--- src/rtl/cam_window_capture_if.sv ---
// rtl/cam_window_capture_if.sv - camera bus, capture handshake and RAM read port bundle
interface cam_window_capture_if #(
    parameter int AW     = 8,
    parameter int DATA_W = 8
);
    logic              href;
    logic              vref;
    logic [7:0]        digital;
    logic              start;
    logic              busy;
    logic              done;
    logic              short_frame;
    logic [AW-1:0]     rd_addr;
    logic [DATA_W-1:0] rd_data;

    // camera pins, arm pulse and read address come from the master side
    modport master (
        output href, vref, digital, start, rd_addr,
        input  busy, done, short_frame, rd_data
    );

    // capture engine side
    modport slave (
        input  href, vref, digital, start, rd_addr,
        output busy, done, short_frame, rd_data
    );
endinterface

--- src/rtl/cam_window_capture.sv ---
// rtl/cam_window_capture.sv - camera byte-pair capture of a cropped, decimated window into RAM
module cam_window_capture #(
    parameter int WIN_W    = 15,
    parameter int WIN_H    = 15,
    parameter int X0       = 0,
    parameter int Y0       = 0,
    parameter int DECIM    = 1,
    parameter int DATA_W   = 8,
    parameter int BYTE_SEL = 0,
    parameter int AW       = $clog2(WIN_W * WIN_H)
) (
    input  logic                 clk,
    input  logic                 reset_n,
    cam_window_capture_if.slave  bus
);

    // x/y counters are wide enough for any realistic sensor and saturate
    localparam int CW  = 16;
    localparam int CW1 = CW + 1;
    // DECIM is restricted to 1, 2 or 4, so division is a shift
    localparam int DSH = (DECIM >= 4) ? 2 : ((DECIM >= 2) ? 1 : 0);
    localparam logic [AW-1:0] LAST_ADDR = AW'(WIN_W * WIN_H - 1);

    typedef enum logic [1:0] {
        IDLE,
        WAIT_FRAME,
        CAPTURE,
        DONE
    } state_t;

    state_t state;
    state_t state_nx;

    logic              href_q;
    logic              vref_q;
    logic              href_rise;
    logic              href_fall;
    logic              vref_rise;
    logic              vref_fall;
    logic              phase;
    logic              phase_eff;
    logic              pix_done;
    logic [7:0]        byte0;
    logic [CW-1:0]     x_cnt;
    logic [CW-1:0]     y_cnt;
    logic [CW:0]       x_diff;
    logic [CW:0]       y_diff;
    logic [CW-1:0]     x_off;
    logic [CW-1:0]     y_off;
    logic              x_hit;
    logic              y_hit;
    logic              win_hit;
    logic [AW-1:0]     col;
    logic [AW-1:0]     row;
    logic [AW-1:0]     wr_addr;
    logic [DATA_W-1:0] wr_data;
    logic              wr_en;
    logic              start_acc;
    logic              end_short;
    logic              short_q;
    logic [DATA_W-1:0] rd_q;
    logic [DATA_W-1:0] mem [0:(1 << AW) - 1];

    assign href_rise = bus.href & ~href_q;
    assign href_fall = ~bus.href & href_q;
    assign vref_rise = bus.vref & ~vref_q;
    assign vref_fall = ~bus.vref & vref_q;

    // a new line always begins on byte0, whatever the previous line left behind
    assign phase_eff = href_rise ? 1'b0 : phase;
    assign pix_done  = bus.href & phase_eff;

    // previous href/vref for edge detection
    always_ff @(posedge clk or negedge reset_n) begin
        if (!reset_n) begin
            href_q <= 1'b0;
            vref_q <= 1'b0;
        end else begin
            href_q <= bus.href;
            vref_q <= bus.vref;
        end
    end

    // byte pairing: hold byte0 until the second byte of the pixel arrives
    always_ff @(posedge clk or negedge reset_n) begin
        if (!reset_n) begin
            phase <= 1'b0;
            byte0 <= 8'd0;
        end else if (bus.href) begin
            phase <= ~phase_eff;
            if (!phase_eff) begin
                byte0 <= bus.digital;
            end
        end
    end

    // pixel column within the line; x_cnt is the column of the pixel completing now
    always_ff @(posedge clk or negedge reset_n) begin
        if (!reset_n) begin
            x_cnt <= '0;
        end else if (href_rise) begin
            x_cnt <= '0;
        end else if (pix_done && (x_cnt != '1)) begin
            x_cnt <= x_cnt + 1'b1;
        end
    end

    // line number within the frame
    always_ff @(posedge clk or negedge reset_n) begin
        if (!reset_n) begin
            y_cnt <= '0;
        end else if (vref_fall) begin
            y_cnt <= '0;
        end else if (href_fall && (y_cnt != '1)) begin
            y_cnt <= y_cnt + 1'b1;
        end
    end

    // one extra bit so the borrow tells us the coordinate is left of / above the window
    assign x_diff = {1'b0, x_cnt} - CW1'(X0);
    assign y_diff = {1'b0, y_cnt} - CW1'(Y0);
    assign x_off  = x_diff[CW-1:0];
    assign y_off  = y_diff[CW-1:0];

    assign x_hit = ~x_diff[CW] && (x_off < CW'(WIN_W * DECIM)) &&
                   ((x_off & CW'(DECIM - 1)) == '0);
    assign y_hit = ~y_diff[CW] && (y_off < CW'(WIN_H * DECIM)) &&
                   ((y_off & CW'(DECIM - 1)) == '0);
    assign win_hit = x_hit & y_hit;

    assign col     = AW'(x_off >> DSH);
    assign row     = AW'(y_off >> DSH);
    assign wr_addr = row * AW'(WIN_W) + col;

    generate
        if (DATA_W == 16) begin : g_word
            assign wr_data = {byte0, bus.digital};
        end else begin : g_byte
            assign wr_data = (BYTE_SEL != 0) ? bus.digital : byte0;
        end
    endgenerate

    // capture state register
    always_ff @(posedge clk or negedge reset_n) begin
        if (!reset_n) begin
            state <= IDLE;
        end else begin
            state <= state_nx;
        end
    end

    // next state, RAM write enable and short-frame events
    always_comb begin
        state_nx  = state;
        wr_en     = 1'b0;
        start_acc = 1'b0;
        end_short = 1'b0;
        case (state)
            IDLE: begin
                if (bus.start) begin
                    state_nx  = WAIT_FRAME;
                    start_acc = 1'b1;
                end
            end
            WAIT_FRAME: begin
                if (vref_fall) begin
                    state_nx = CAPTURE;
                end
            end
            CAPTURE: begin
                if (pix_done && win_hit) begin
                    wr_en = 1'b1;
                    if (wr_addr == LAST_ADDR) begin
                        state_nx = DONE;
                    end
                end
                // a frame end coinciding with the final write still counts as complete
                if (vref_rise && (state_nx != DONE)) begin
                    state_nx  = DONE;
                    end_short = 1'b1;
                end
            end
            DONE: begin
                state_nx = IDLE;
            end
            default: begin
                state_nx = IDLE;
            end
        endcase
    end

    // sticky short-frame flag, cleared when a new capture is armed
    always_ff @(posedge clk or negedge reset_n) begin
        if (!reset_n) begin
            short_q <= 1'b0;
        end else if (start_acc) begin
            short_q <= 1'b0;
        end else if (end_short) begin
            short_q <= 1'b1;
        end
    end

    // window RAM write port; contents are not reset
    always_ff @(posedge clk) begin
        if (wr_en) begin
            mem[wr_addr] <= wr_data;
        end
    end

    // registered read port, returns old data on a same-address write
    always_ff @(posedge clk or negedge reset_n) begin
        if (!reset_n) begin
            rd_q <= '0;
        end else begin
            rd_q <= mem[bus.rd_addr];
        end
    end

    assign bus.busy        = (state == WAIT_FRAME) || (state == CAPTURE);
    assign bus.done        = (state == DONE);
    assign bus.short_frame = short_q;
    assign bus.rd_data     = rd_q;

endmodule

--- src/flat_wrapper.sv ---
// flat-port wrapper written by rule: the top's interface ports become plain ports
module cam_window_capture_flat 
#(
    parameter int WIN_W    = 15,
    parameter int WIN_H    = 15,
    parameter int X0       = 0,
    parameter int Y0       = 0,
    parameter int DECIM    = 1,
    parameter int DATA_W   = 8,
    parameter int BYTE_SEL = 0,
    parameter int AW       = $clog2(WIN_W * WIN_H)
)
  (clk, reset_n, bus_href, bus_vref, bus_digital, bus_start, bus_rd_addr, bus_busy, bus_done, bus_short_frame, bus_rd_data);
  cam_window_capture_if #(.AW(AW), .DATA_W(DATA_W)) bus_i ();
  input  logic clk;
  input  logic reset_n;
  input wire logic [$bits(bus_i.href)-1:0] bus_href;
  input wire logic [$bits(bus_i.vref)-1:0] bus_vref;
  input wire logic [$bits(bus_i.digital)-1:0] bus_digital;
  input wire logic [$bits(bus_i.start)-1:0] bus_start;
  input wire logic [$bits(bus_i.rd_addr)-1:0] bus_rd_addr;
  output wire logic [$bits(bus_i.busy)-1:0] bus_busy;
  output wire logic [$bits(bus_i.done)-1:0] bus_done;
  output wire logic [$bits(bus_i.short_frame)-1:0] bus_short_frame;
  output wire logic [$bits(bus_i.rd_data)-1:0] bus_rd_data;
  assign bus_i.href = bus_href;
  assign bus_i.vref = bus_vref;
  assign bus_i.digital = bus_digital;
  assign bus_i.start = bus_start;
  assign bus_i.rd_addr = bus_rd_addr;
  assign bus_busy = bus_i.busy;
  assign bus_done = bus_i.done;
  assign bus_short_frame = bus_i.short_frame;
  assign bus_rd_data = bus_i.rd_data;
  cam_window_capture #(.WIN_W(WIN_W), .WIN_H(WIN_H), .X0(X0), .Y0(Y0), .DECIM(DECIM), .DATA_W(DATA_W), .BYTE_SEL(BYTE_SEL), .AW(AW)) u_core (.clk(clk), .reset_n(reset_n), .bus(bus_i));
endmodule
--- config.mk ---
export PLATFORM = asap7
export DESIGN_NAME = cam_window_capture_flat
export DESIGN_NICKNAME = d
export VERILOG_FILES = /design/src/rtl/cam_window_capture_if.sv /design/src/rtl/cam_window_capture.sv /design/src/flat_wrapper.sv
export SDC_FILE = /design/constraint.sdc
export NUM_CORES = 2
export LEC_CHECK = 0
export BUFFER_PORTS_ARGS = -buffer_cell BUFx4_ASAP7_75t_R
export CORE_MARGIN = 2
export CORE_UTILIZATION = 65
export CORNER = TC
export CTS_BUF_LIST = BUFx8_ASAP7_75t_R
export CTS_CLUSTER_DIAMETER = 15
export DETAILED_ROUTE_END_ITERATION = 6
export HOLD_SLACK_MARGIN = 8.0
export PLACE_DENSITY = 0.92
export SKIP_CTS_REPAIR_TIMING = 1
export SYNTH_ARGS = -nofsm -noshare
export SYNTH_HDL_FRONTEND = slang
export SYNTH_SLANG_ARGS = --single-unit
export TNS_END_PERCENT = 30
--- constraint.sdc ---
# times in ps, capacitances in fF
create_clock -name clk -period 1350 [get_ports clk]
set_input_delay 135 -clock clk [delete_from_list [all_inputs] [get_ports clk]]
set_output_delay 135 -clock clk [all_outputs]
set_load 1 [all_outputs]
# == Word level (Yosys, flattened, before mapping) ==
# Memories as Yosys holds them, arrays and structs flattened. A register that Yosys moved wholly into a read port is not among the register bits.
# Cells that the tools add are included.
# op_classes
addsub,3
n_mul,1
order_cmp,2
eq_ne,9
mux,22
bitwise_logic,11
n_reduce_logical,12
# op_table
operator,n
16-bit 2-to-1 mux,4
"16-bit by 1-bit adder with 16-bit output, second input constant",2
"16-bit by 4-bit < comparator with 1-bit output, second input constant",2
"16-bit != test, second input constant",2
2-bit 2-to-1 mux,6
1-bit 2-to-1 mux,11
8-bit adder,1
"8-bit == test, second input constant",1
"8-bit by 4-bit multiplier with 8-bit output, second input constant",1
2-bit one-hot mux with 4 select lines,1
1-bit AND,6
2-bit nonzero test,3
1-bit NOT,5
"2-bit == test, second input constant",2
1-bit logical AND,4
"2-bit != test, second input constant",2
2-bit AND reduction,2
"2-bit by 1-bit == test with 1-bit output, second input constant",1
2-bit zero test,1
"2-bit by 1-bit != test with 1-bit output, second input constant",1
1-bit zero test,1
1-bit logical OR,1
# totals
ff_bits,46
ramBits,2048
out_inout_bits,11
elab_cells,69
memories,1
# memory_table
memory,words,word_bits,read_ports,rd_clocked_by_memory_dff,write_ports,line_no,rtl
u_core.mem,256,8,1,1,1,cam_window_capture.sv:62,logic [DATA_W-1:0] mem [0:(1 << AW) - 1];

# == Logic depth before layout (Yosys ltp) ==
# logic_depth
ltp_word,13
depth_mapped,18

# == Worst setup path before layout ==
# Ideal clock, no wire load.
# synth_timing
path_type,reg2reg
startpoint,register u_core.y_cnt[3]
endpoint,memory u_core.mem[11][0]
setup_ps,21.3
arrival_ps,647.5
required_ps,1328.7
setup_slack_ps,681.2
stages_incl_launch_ff,14
path_buffers,2
period_less_slack_ps,668.8
cell_sequence,DFFASRHQNx1 INVx1 FAx1 FAx1 FAx1 OR5x1 OA21x2 OA21x2 XOR2x2 BUFx6f BUFx2 OR5x1 AND2x2 AOI21x1
# synth_via
elab_chain_len,7
word_cells_on_any_way,9
classes_between,add/sub (1); mul (1); order compare (1); mux (4); bitwise (1); reduce/logical (1)
# synth_rtl
item,line_no,rtl
from (decl),cam_window_capture.sv:45,logic [CW-1:0] y_cnt;
from (signal assigned),cam_window_capture.sv:115,y_cnt <= y_cnt + 1'b1;
"parallel branches: the longest is 7 deep, another holds 8-bit by 4-bit multiplier with 8-bit output",n/a,
to (decl),cam_window_capture.sv:62,
# Parallel ways; which one is timed is not known.

# == Worst setup path after layout ==
# layout_timing
startpoint,register u_core.y_cnt[2]
endpoint,memory u_core.mem[193][3]
# The elaborated chain is that of the path after synthesis.

==> flow_summary.toml <==
[status]
outcome = "complete, but fails checks"
violations = "slew limit"

[clock_tree]
cts_tree = "built"
clock_latency_ps = 123
numCtsBuffers = 208
clkTransAtPathRegs_ps = 16
cts_root_buffer = "BUFx8"
clockBufferDepth = 3
cts_sinks = 1854
h-tree-depth = 4

[power]
p_total_mw = 3.51
p_leak_nw = 1420
vdd_drop_max_mv = 2.21
power_density_nw_per_um2 = 2540

[cells_and_area]
diodes = 0
multi_input_area_um2 = 733
post_layout_nonfiller_instances = 10500
drive_gt1_frac = 0.372
syn_to_final_growth_pct = 1.80
ff_latch_area_um2 = 545
fill_cells = 9036
layout.nets = 9947

[routing]
drcViolationCount = 0
first_pass_iters = 7
detail-route-antenna-nets = 0
wl_m2_um = 9770
drt_iter0_markers = 2691
wl_m4_um = 6580
wl_um = 34000
avgRoutedWirePerCell_um = 3.23
routed-via-count = 96400
vias_per_cell = 9.18
wl_m3_um = 16400

[min_path]
min-delay-start = "bus_vref"
hp-class = "in2reg"

[timing]
worstMarginPinSlew_ps = 360
fmax_mhz = 1070
fin_crit_ps = 937
fin_setup_tns_ps = 0
finalCritPeriodShare = 0.694
relSlewSlack = -0.126
setup_viol = 0
worst_slack_ps = 413
skew_ps = 12.0
rsz0062_at_grt = "no"
final-max-slew-violation-count = 47
final_hold_viol_count = 0

[placement]
place_inst = 10100
portBuffers = 31
hpwl_um = 20900
place.gp.congestion = 0.617
post-place-ws_ps = 462

[floorplan]
die_y_um = 49.7
rows = 168
initial_core_util = 0.655
ios = 32
core_area_um2 = 2070
die_w_um = 49.7
dieArea_um2 = 2470

[worst_setup_path]
cp-startpoint = "u_core.y_cnt[2]"
path_cells = "INVx2 > FAx1 > FAx1 > FAx1 > OR5x1 > OA21x2 > OA21x2 > XOR2x2 > BUFx10 > NAND2x1 > BUFx3 > NOR2x1 > AOI21x1"
crit_path_max_fanout = 106
r2r-start = "u_core.y_cnt[2]"
critPathMostFrequentCell = "FAx1"
reg2reg_slack_ps = 413
worst-setup-path-type = "reg2reg"
max_stage_delay_ps = 115
cp_num_buf_inv = 3
end_kind = "flop"
cpMaxStageDelayCell = "DFFASRHQNx1"
required_ps = 1446
cp-start-kind = "flop"
crit_family = "adder cells"
worstPathArrival_ps = 1033

[synth]
synth.distinct_cells = 52
async_flop_share = 0.0291
ys_seq_elements = 1854
synth_top_cell_area_share = 0.387
ys.flop_type = "DFFHQNx1"
synth-simple-area-share = 0.251
ys_seq_area_frac = 0.402
synth_compound_area_frac = 0.284
syn_inst = 10300
synth_fa_ha_area_frac = 0.00199
synth_comb_area_leader = "compound AO/OA/AOI/OAI gates"
syn_area_um2 = 1360
netlist_top_cells_area = "DFFHQNx1 (39%), AND2x2 (16%), AOI21x1 (16%)"
yosysWarnings = 3
synth-xor-area-share = 0.00406
avgSynthCellArea_um2 = 0.132
synth_area_leader_cell = "DFFHQNx1"

[global_routing]
grt_max_degree = 148
gr-total-overflow = 0
track_usage = 0.159
grt_pass1_vias = 85300
grt_pass1_wl_um = 50000

[run]
max_cap_viol_count = 0
[final timing paths]
check	to	depth (start not counted)
max	u_core.mem[193][3]	13
min	u_core.vref_q	1
max reg2reg	u_core.mem[193][3]	13
min reg2reg	u_core.mem[25][5]	2
max in group asynchronous	u_core.byte0[6]	1
min in group asynchronous	u_core.x_cnt[14]	1
[registers in the layout (all words and copies together) (netlist names), 2 cells and up]
signal and count:
u_core.x_cnt 16, u_core.y_cnt 16, u_core.mem 1800, u_core.bus.rd_data 8, u_core.byte0 8, u_core.state 2
[layer usage]
| layer | share of wire | track usage | vias up |
|---|---|---|---|
| M1 | - | - | 34300 |
| M2 | 0.29 | 0.351 | 51600 |
| M3 | 0.48 | 0.324 | 9456 |
| M4 | 0.19 | 0.0656 | 966 |
| M5 | 0.034 | 0.0351 | 43 |
| M6 | 0.00085 | 0.0000494 | 6 |
| M7 | 0.00032 | 0.000467 | - |
[power by group]
part           total [mW]  internal, mW  leakage [nW]  switching, mW
logic               0.517         0.146           960          0.369
clock network        1.31         0.709          70.9          0.596
registers            1.69          1.67           389         0.0215
total                3.51          2.52          1420          0.987
[cell usage after synthesis, drive strengths merged (54+ instances only)]
master	instances
AND2	2476
AOI21	1835
DFFHQN	1800
AO21	829
BUF	798
OA211	461
NAND2	373
INV	370
OR3	250
OR5	229
NOR2	160
OAI21	153
AND3	149
OA21	147
OR2	63
DFFASRHQN	54
[cell families after synthesis]
| family | count (synthesis) |
|---|---|
| buffers and inverters | 1168 |
| adder cells (fa/ha/maj) | 15 |
| XOR/XNOR | 34 |
| AO/OA/AOI/OAI | 3498 |
| other | 1 |
| flip-flops | 1854 |
| AND/OR/NAND/NOR | 3739 |
[through the flow]
stage | hold slack [ps] | util | instance area [um2]
CTS | 12.0 | 0.667 | 1380
detailed placement | 65.1 | 0.641 | 1330
global placement | 64.2 | 0.641 | 1330
floorplan | 62.4 | - | 1360
finish | 26.0 | 0.667 | 1380
global route | 15.3 | 0.667 | 1380
[cell type report]
class	instances	share of cell area
clock buffers	278	0.0352
clock inverters	95	0.00437
inverters	370	0.0118
multi-input cells	7286	0.531
flip-flops and latches	1854	0.395
well taps	421	0.00889
tie cells	54	0.00171
repair buffers	142	0.0122
[cells in the final DEF, fill, tap and decap left out, types with 18 or more instances in the layout]
cell type	Yosys	layout
AND2x2	2476	2476
AOI21x1	1835	1835
DFFHQNx1	1800	1800
AO21x1	829	829
OA211x2	461	461
INVx1	369	423
NAND2x1	372	372
BUFx8	0	279
OR3x1	245	245
OR5x1	229	229
OAI21x1	153	153
AND3x1	149	149
OA21x2	147	147
NOR2x2	87	87
NOR2x1	73	73
BUFx3	32	66
OR2x2	63	63
DFFASRHQNx1	54	54
TIEHIx1	1	54
BUFx6f	11	32
AOI211x1	28	28
BUFx4	1	28
XOR2x2	18	18
No activity file was read; power rests on OpenSTA's default activity.
